$ cat src/rtl/alu_sequencer_pkg.sv
// Shared definitions for the ALU sequencer: FSM encoding, function count and
// settle-counter width.
package alu_sequencer_pkg;

    typedef enum logic [1:0] {
        ST_IDLE    = 2'd0,
        ST_SETTLE  = 2'd1,
        ST_CAPTURE = 2'd2,
        ST_DONE    = 2'd3
    } state_t;

    localparam int NUM_FUNCS = 8;
    localparam int FUNC_W    = 3;
    localparam int CNT_W     = 4;

    localparam logic [FUNC_W-1:0] LAST_FUNC = FUNC_W'(NUM_FUNCS - 1);

endpackage

$ cat src/rtl/alu_sequencer_settle_timer.sv
// Loadable down-counter that tells the sequencer when the ALU operands have
// been held stable for the programmed number of cycles.
module settle_timer
    import alu_sequencer_pkg::*;
(
    input  logic             clk,
    input  logic             srst,
    input  logic             load,
    input  logic             dec,
    input  logic [CNT_W-1:0] value,
    output logic             zero
);

    logic [CNT_W-1:0] count_reg;

    always_ff @(posedge clk) begin
        if (srst) begin
            count_reg <= '0;
        end else if (load) begin
            count_reg <= value;
        end else if (dec && (count_reg != '0)) begin
            count_reg <= count_reg - 1'b1;
        end
    end

    assign zero = (count_reg == '0);

endmodule

$ cat src/rtl/alu_sequencer.sv
// Sequencer that drives a shared ALU with latched operands, waits for it to
// settle, and captures its result for one function or a scan of all eight.
module alu_sequencer
    import alu_sequencer_pkg::*;
#(
    parameter int SETTLE_CYCLES = 2
) (
    input  logic              Clock,
    input  logic              Reset,
    input  logic              Start,
    input  logic              Mode,
    input  logic [FUNC_W-1:0] Func,
    input  logic [7:0]        SW,
    input  logic [7:0]        ALUOut,
    output logic [FUNC_W-1:0] AluFunc,
    output logic [7:0]        AluSW,
    output logic              Busy,
    output logic              Done,
    output logic [7:0]        Result,
    output logic [FUNC_W-1:0] ResultFunc,
    output logic [7:0]        Hits
);

    localparam logic [CNT_W-1:0] SETTLE_LOAD = CNT_W'(SETTLE_CYCLES - 1);

    state_t              state_reg, state_next;
    logic                mode_reg;
    logic [FUNC_W-1:0]   func_reg;
    logic [7:0]          sw_reg;
    logic [7:0]          result_reg;
    logic [FUNC_W-1:0]   rfunc_reg;
    logic [NUM_FUNCS-1:0] hits_reg;

    logic start_run;
    logic in_settle;
    logic in_capture;
    logic last_step;
    logic step_func;
    logic timer_load;
    logic timer_zero;

    assign start_run  = (state_reg == ST_IDLE) && Start;
    assign in_settle  = (state_reg == ST_SETTLE);
    assign in_capture = (state_reg == ST_CAPTURE);
    assign last_step  = !mode_reg || (func_reg == LAST_FUNC);
    assign step_func  = in_capture && !last_step;
    assign timer_load = start_run || step_func;

    settle_timer u_settle_timer (
        .clk   (Clock),
        .srst  (Reset),
        .load  (timer_load),
        .dec   (in_settle),
        .value (SETTLE_LOAD),
        .zero  (timer_zero)
    );

    always_ff @(posedge Clock) begin
        if (Reset) begin
            state_reg <= ST_IDLE;
        end else begin
            state_reg <= state_next;
        end
    end

    always_comb begin
        state_next = state_reg;
        unique case (state_reg)
            ST_IDLE:    if (Start) state_next = ST_SETTLE;
            ST_SETTLE:  if (timer_zero) state_next = ST_CAPTURE;
            ST_CAPTURE: state_next = last_step ? ST_DONE : ST_SETTLE;
            ST_DONE:    state_next = ST_IDLE;
            default:    state_next = ST_IDLE;
        endcase
    end

    // Operands and function select only move at a latch or a scan step, so the
    // ALU sees stable inputs for the whole settle/capture window.
    always_ff @(posedge Clock) begin
        if (Reset) begin
            mode_reg <= 1'b0;
            func_reg <= '0;
            sw_reg   <= '0;
        end else if (start_run) begin
            mode_reg <= Mode;
            func_reg <= Mode ? '0 : Func;
            sw_reg   <= SW;
        end else if (step_func) begin
            func_reg <= func_reg + 1'b1;
        end
    end

    always_ff @(posedge Clock) begin
        if (Reset) begin
            result_reg <= '0;
            rfunc_reg  <= '0;
        end else if (in_capture) begin
            result_reg <= ALUOut;
            rfunc_reg  <= func_reg;
        end
    end

    genvar gi;
    generate
        for (gi = 0; gi < NUM_FUNCS; gi++) begin : g_hits
            always_ff @(posedge Clock) begin
                if (Reset) begin
                    hits_reg[gi] <= 1'b0;
                end else if (start_run && Mode) begin
                    hits_reg[gi] <= 1'b0;
                end else if (in_capture && mode_reg &&
                             (func_reg == FUNC_W'(gi)) && (ALUOut != 8'h00)) begin
                    hits_reg[gi] <= 1'b1;
                end
            end
        end
    endgenerate

    assign AluFunc    = func_reg;
    assign AluSW      = sw_reg;
    assign Busy       = (state_reg != ST_IDLE);
    assign Done       = (state_reg == ST_DONE);
    assign Result     = result_reg;
    assign ResultFunc = rfunc_reg;
    assign Hits       = hits_reg;

endmodule
$ cat config.mk
export PLATFORM = asap7
export DESIGN_NAME = alu_sequencer
export DESIGN_NICKNAME = d
export VERILOG_FILES = /design/src/rtl/alu_sequencer_pkg.sv /design/src/rtl/alu_sequencer_settle_timer.sv /design/src/rtl/alu_sequencer.sv
export SDC_FILE = /design/constraint.sdc
export NUM_CORES = 1
export LEC_CHECK = 0
export ABC_AREA = 1
export ABC_CLOCK_PERIOD_IN_PS = 290
export BUFFER_PORTS_ARGS = -buffer_cell BUFx2_ASAP7_75t_R
export CORE_AREA = 1 1 11.5 11.7
export CORNER = TC
export DETAILED_ROUTE_END_ITERATION = 16
export DIE_AREA = 0 0 12.5 12.7
export GPL_TIMING_DRIVEN = 0
export PLACE_DENSITY = 0.56
export SYNTH_ARGS = -nofsm -noshare
export SYNTH_HDL_FRONTEND = slang
export SYNTH_SLANG_ARGS = --single-unit
$ cat constraint.sdc
# times in ps, capacitances in fF
create_clock -name Clock -period 290 [get_ports Clock]
set_clock_uncertainty 10 [all_clocks]
set_input_delay 43.5 -clock Clock [delete_from_list [all_inputs] [get_ports Clock]]
set_output_delay 43.5 -clock Clock [all_outputs]
set_load 2 [all_outputs]
==> results of run 1 <==
-- cell type report --
class	count	area (um^2)
plain buffers	8	0.656
clock buffers	8	0.802
fillers	546	75.7
inverters	42	1.90
multi-input cells	121	12.5
flip-flops and latches	37	10.8
well taps	78	2.27
repair buffers	71	5.18
-- repair_timing --
action | in CTS | in global routing
hold endpoints to repair | 17 | 0
hold buffers | 17 | 0
resized for setup | 0 | 0
-- placed cells by master, fill, tap and decap left out, types with 3 or more instances in the layout --
| cell type | count |
|---|---|
| BUFx2 | 83 |
| OA21x2 | 41 |
| INVx1 | 39 |
| DFFHQNx1 | 37 |
| NAND2x1 | 19 |
| AOI21x1 | 14 |
| NOR2x1 | 13 |
| OAI21x1 | 8 |
| AND2x2 | 5 |
| AO21x1 | 4 |
| AND3x1 | 3 |
| NOR2x2 | 3 |
-- worst max-delay path, delay by kind of cell, from the launching register on --
kind / cells / cell delay, ps
DFF: 1 / 74
buffers and inverters: 2 / 71
-- worst max-delay path by stage --
stage,slack (ps),cells after the start,to,from
2_1_floorplan,58,6,u_settle_timer.count_reg[1],state_reg[0]
3_3_place_gp,44,6,u_settle_timer.count_reg[1],state_reg[0]
3_5_place_dp,43,6,u_settle_timer.count_reg[1],state_reg[0]
4_1_cts,35,2,AluFunc[0],AluFunc[0]
5_1_grt,25,2,AluFunc[0],AluFunc[0]
6_report,38,2,AluFunc[0],AluFunc[0]
-- power groups by stage --
stage / clock, mW / sequential, mW / combinational (mW)
after CTS: 0.0988 / 0.177 / 0.114
final: 0.0958 / 0.177 / 0.112
after floorplan: 0 / 0.184 / 0.0837
after global placement: 0 / 0.184 / 0.109
after detailed placement: 0 / 0.184 / 0.109
after global routing: 0.103 / 0.178 / 0.118
-- metrics by stage --
stage	hold slack, ps	std cells
floorplan	28.2	208
global placement	43.8	340
detailed placement	44.1	340
CTS	3.83	365
global route	4.42	365
finish	6.77	365
-- kinds of logic (layout without fill, tap and decap cells) --
family | Yosys count | in the layout | synth area share (%)
flops | 37 | 37 | 41.8
compound gates | 69 | 69 | 28.5
xor+xnor | 1 | 1 | 0.621
simple gates | 51 | 51 | 19.2
buf+inv | 50 | 129 | 9.88
-- per-layer routing --
layer / up-vias / track usage [%]
M1: 805 / -
M2: 958 / 9.10
M3: 92 / 7.51
M4: 46 / 2.51
M5: 0 / 2.22
M6: 0 / 0
M7: - / 0
==> results.md, run 1 <==
* IO Port Bufs at 54
* Via count of the first global-routing pass at 1923
* M3 wire len at 223 um
* Clock power share at 24.9%
* Via count at 1901
* Die ar. at 159 um^2
* Syn nets at 231
* Critical path's largest stage delay at 74 ps
* Fin area at 34.1 um^2
* Drt initial violations at 44
* Total CTS buffers at 5
* Rows at 39
* Reg2reg start: AluFunc[0]
* Fmax at 3.97 GHz
* Clk buf depth at 2
* Hold Path Depth at 3
* Worst-margin pin slew at 91.4 ps
* Final critical-path setup slack at 38.2 ps
* GPL Wtd Cong at 0.513
* Instance count of the mapped netlist at 208
* Die width at 12.5 um
* Setup violations, final at 0
* Min cycle time layout at 252 ps
* Total grt overflow at 0
* Reg2Reg Setup Slack at 42 ps
* First-pass GRT wire length at 855 um
* FF+latch count, synth at 37
* Worst r2r path cells at 5
* Util after Layout at 31.1%
* Leak Pwr at 30.5 nW
* Crit path cell chain: INVx1 -> BUFx2
* Post-layout nets at 309
* Sequential fraction of the synthesis area at 41.8%
* Top sig layer: M5
* Top-count cell post-synth: OA21x2
* Clock latency at the later pin of the worst-skew pair at 52 ps
* Total GRT Usage at 4.29%
* Arrival @ worst endpoint at 198 ps
* Synth async-reset ratio at 0%
* Flop pwr share at 46.0%
* M2 WL at 210 um
* Synth top cells by count: OA21x2 (41), INVx1 (39), DFFHQNx1 (37), NAND2x1 (19), AOI21x1 (14)
* Height of the die at 12.7 um
* Internal power at 0.267 mW
* Share of cells above drive strength 1 at 51.2%
* Ys flop type: DFFHQNx1
* Net switching fraction of the power at 30.7%
* RSZ-0062 raised after global routing: no
* Max_cap viols at 0
* Crit end category: output pin
* Clk slew on worst S/H paths at 33 ps
* Yosys cell types at 24
* Antenna diodes at 0
* Top post-synthesis cells by area: DFFHQNx1 (42%), OA21x2 (16%), INVx1 (6.6%), NAND2x1 (6.4%), AOI21x1 (6.3%)
* CP Launch Type: register
* Gate power share at 29.1%
* Min-delay src: Reset
* Initial core utilization at 23.5%
* Fin. max-slew vios at 0
* Power Dens Cells at 11300 nW/um^2
* Slowest cell on the critical path: DFFHQNx1
* Detail-routed net length per standard cell at 1.43 um
* P_sw at 0.118 mW
* Worst EP required at 237 ps
* Crit-path max FO at 5
* Worst Hold Class: in -> reg
* Core Region at 110 um^2
* Setup_tns at 0 ps
* Post-CTS Setup Inserts at 0
* Top cell type's share of synthesized area at 41.8%
* Tcrit/Tclk final at 86.8%
* Largest area contributor in the netlist: DFFHQNx1
* WS Path Type: reg -> out
* Peak supply drop at 2.60 mV
* Slew HR at 71.4%
* Routed wire length at 522 um
* Clock sinks at 37
* Detail Route M4 WL at 52 um
* I/O Pins at 55
* Post-synth design cell area at 25.8 um^2
* Drc violations at 0
* CTS H-Tree Depth at 2
* Status: finished, final reports clean
* Clock Root Buffer: BUFx2
* Syn. warnings at 1
* Min-Delay Endpoint: u_settle_timer.count_reg[0]
* Avg Inst Size Synth at 0.124 um^2
* Place WS at 42.8 ps
* P&R area growth vs syn at 31.9%
* Vias per cell at 5.21
* Power Total at 0.385 mW
* Largest net degree at the start of global routing at 12
* HPWL Detailed at 421 um
* CTS tree: done
* First drt pass iteration count at 4
* Final Hold Fails at 0
* Critical R2R Capture: u_settle_timer.count_reg[1]
* Final ANT Viol Nets at 0
* Area post-placement at 32.0 um^2
Note: power is estimated with default switching activity, not from simulation.
==> run 2: changes to the inputs <==
--- a/config.mk
+++ b/config.mk
@@ -5,13 +5,12 @@
 export SDC_FILE = /design/constraint.sdc
 export NUM_CORES = 1
 export LEC_CHECK = 0
-export ABC_AREA = 1
 export ABC_CLOCK_PERIOD_IN_PS = 290
 export BUFFER_PORTS_ARGS = -buffer_cell BUFx2_ASAP7_75t_R
-export CORE_AREA = 1 1 11.5 11.7
+export CORE_AREA = 1 1 11.2 11.4
 export CORNER = TC
 export DETAILED_ROUTE_END_ITERATION = 16
-export DIE_AREA = 0 0 12.5 12.7
+export DIE_AREA = 0 0 12.2 12.4
 export GPL_TIMING_DRIVEN = 0
 export PLACE_DENSITY = 0.56
 export SYNTH_ARGS = -nofsm -noshare
==> run 2 against run 1 <==
  * Utilization down 0.56 points
  * Critical path type unchanged
  * Cell area down 6.8%
  * Total power about the same
  * Maximum frequency down 7.1%
  * Area after synthesis down 6.2%
  * Synthesized cell count down 11%
  * First-iteration DRC count up 25%
  * Non-clock buffer count down 11
  * Largest cell class is now registers
  * Global-route usage up 0.19 points
==> results.md, run 2 <==
* Status: finished, final reports clean
* Arrival @ worst endpoint at 218 ps
* Clock Root Buffer: BUFx2
* Height of the die at 12.4 um
* Crit end category: output pin
* Synth async-reset ratio at 0%
* HPWL Detailed at 413 um
* Peak supply drop at 2.63 mV
* Yosys cell types at 29
* Detail Route M4 WL at 31 um
* IO Port Bufs at 54
* Clk slew on worst S/H paths at 39 ps
* Clock sinks at 37
* Buf/Inv on CP at 2
* Detail-routed net length per standard cell at 1.65 um
* Crit path cell chain: BUFx2 -> NOR2x1 -> BUFx2
* Crit-path max FO at 19
* Multi-input logic area at 10.6 um^2
* Setup_tns at 0 ps
* Final Hold Fails at 0
* Family with the most delay on the worst path: buffers and inverters
* Synth top cells by count: INVx1 (39), DFFHQNx1 (37), OA211x2 (23), AO21x1 (13), OA21x2 (9)
* Rows at 38
* Ys flop type: DFFHQNx1
* Syn nets at 209
* GPL Wtd Cong at 0.531
* Via count at 1834
* CP Launch Type: register
* I/O Pins at 55
* Commonest non-fill, non-tap cell in the layout: BUFx2
* RSZ-0062 raised after global routing: no
* Routed wire length at 538 um
* Total CTS buffers at 5
* Worst Hold Class: in -> reg
* Die width at 12.2 um
* Min cycle time layout at 271 ps
* M3 wire len at 243 um
* Post-layout nets at 272
* First drt pass iteration count at 2
* CTS tree: done
* Critical path's largest stage delay at 61 ps
* Instance count of the mapped netlist at 186
* FF+latch count, synth at 37
* Util after Layout at 30.5%
* Total grt overflow at 0
* Avg Inst Size Synth at 0.130 um^2
* First-pass GRT wire length at 860 um
* Clock latency at the later pin of the worst-skew pair at 54 ps
* FF/Latch Area at 10.8 um^2
* Final ANT Viol Nets at 0
* Top cell type's share of synthesized area at 44.5%
* Largest area contributor in the netlist: DFFHQNx1
* Leak Pwr at 29.3 nW
* Post-synth design cell area at 24.2 um^2
* Via count of the first global-routing pass at 1867
* Share of cells above drive strength 1 at 50.0%
* Tcrit/Tclk final at 93.5%
* Drt initial violations at 55
* Setup violations, final at 0
* Worst EP required at 237 ps
* Top post-synthesis cells by area: DFFHQNx1 (44%), OA211x2 (11%), INVx1 (7.0%), AO21x1 (4.7%), OA21x2 (3.8%)
* P&R area growth vs syn at 31.0%
* Fin. max-slew vios at 0
* Top-count cell post-synth: INVx1
* Initial core utilization at 23.3%
* M2 WL at 224 um
* Most frequent cells in the layout: BUFx2 (67), INVx1 (39), DFFHQNx1 (37)
* Worst-margin pin slew at 74.0 ps
* CTS H-Tree Depth at 2
* Max_cap viols at 0
* Sequential fraction of the synthesis area at 44.5%
* Antenna diodes at 0
* Syn. warnings at 1
* Die ar. at 151 um^2
* WS Path Type: reg -> out
* Vias per cell at 5.63
* Power Dens Cells at 12100 nW/um^2
* Fmax at 3.69 GHz
* Total GRT Usage at 4.48%
* Largest net degree at the start of global routing at 13
* Slew HR at 76.9%
* Core Region at 104 um^2
* Clk buf depth at 2
* Fin Hold WS at 3.29 ps
* Drc violations at 0
* Slowest cell on the critical path: DFFHQNx1
* FILL cells at 540
* CP most frequent cell: BUFx2
[run 2: cell types whose count changed after synthesis, sizes merged, moves of 7 or more]
cell	delta
OA21	-32
OA211	+22
NAND2	-16
NOR2	-14
AOI21	-12
AO21	+9
AO32	+7
OAI21	-7
[run 2: metrics by stage]
stage | cells | power, mW | area (um^2) | worst slack (ps)
floorplan | 186 | 0.235 | 24.2 | 58.1
global placement | 316 | 0.258 | 30.4 | 40.5
detailed placement | 316 | 0.258 | 30.4 | 41.0
CTS | 327 | 0.389 | 31.8 | 0.0969
global route | 326 | 0.397 | 31.8 | 6.98
finish | 326 | 0.385 | 31.8 | 18.8
[run 2: path summary, 6_finish.rpt]
path           startpoint            to  slack (ps)  cells after the start
max          state_reg[0]          Done          19                      3
max reg2reg  state_reg[1]       Hits[0]          37                      6
min reg2reg       Hits[2]       Hits[2]          52                      2
min                 Start  state_reg[0]           3                      3
[run 2: worst reg2reg max path, stage by stage (launching register included)]
cell      delay (ps)
DFFHQNx1          59
BUFx6f            25
NAND3x2           31
OA21x2            36
BUFx6f            22
AND3x1            28
AO32x2            28
[run 2: area by class of cell]
type	instances	share of cell area [%]
multi-input cells	98	33.3
repair buffers	57	13.1
inverters	39	5.37
flip-flops and latches	37	34.0
plain buffers	11	3.49
well taps	76	6.98
clock buffers	8	3.81
[run 2: kinds of logic after synthesis]
kind of cell	share of synthesized area [%]
DFF	44.5
buffers and inverters	11.9
and+or+nand+nor	16.5
xor gates and xnor gates	1.38
AOI/OAI and AO/OA	25.7
[run 2: repair_timing]
item | 4_1_cts | 5_1_grt
endpoints found under the hold margin | 1 | 0
setup buffers | 1 | 0
endpoints found under the setup margin | 2 | 2
hold buffers | 2 | 0
gates resized for setup | 0 | 0
[run 2: where the power goes]
group	switching, mW	internal (mW)	total (mW)
sequential	0.00398	0.165	0.169
combinational	0.0409	0.0409	0.0818
clock	0.0538	0.0804	0.134
total	0.0987	0.287	0.385
[run 2: metal layers]
layer / vias up / part of all wire, % / GRT usage (%)
M1: 759 / - / -
M2: 951 / 42 / 9.78
M3: 83 / 45 / 8.49
M4: 41 / 5.8 / 1.66
M5: 0 / 7.1 / 2.10
M6: 0 / 0 / 0
M7: - / 0 / 0
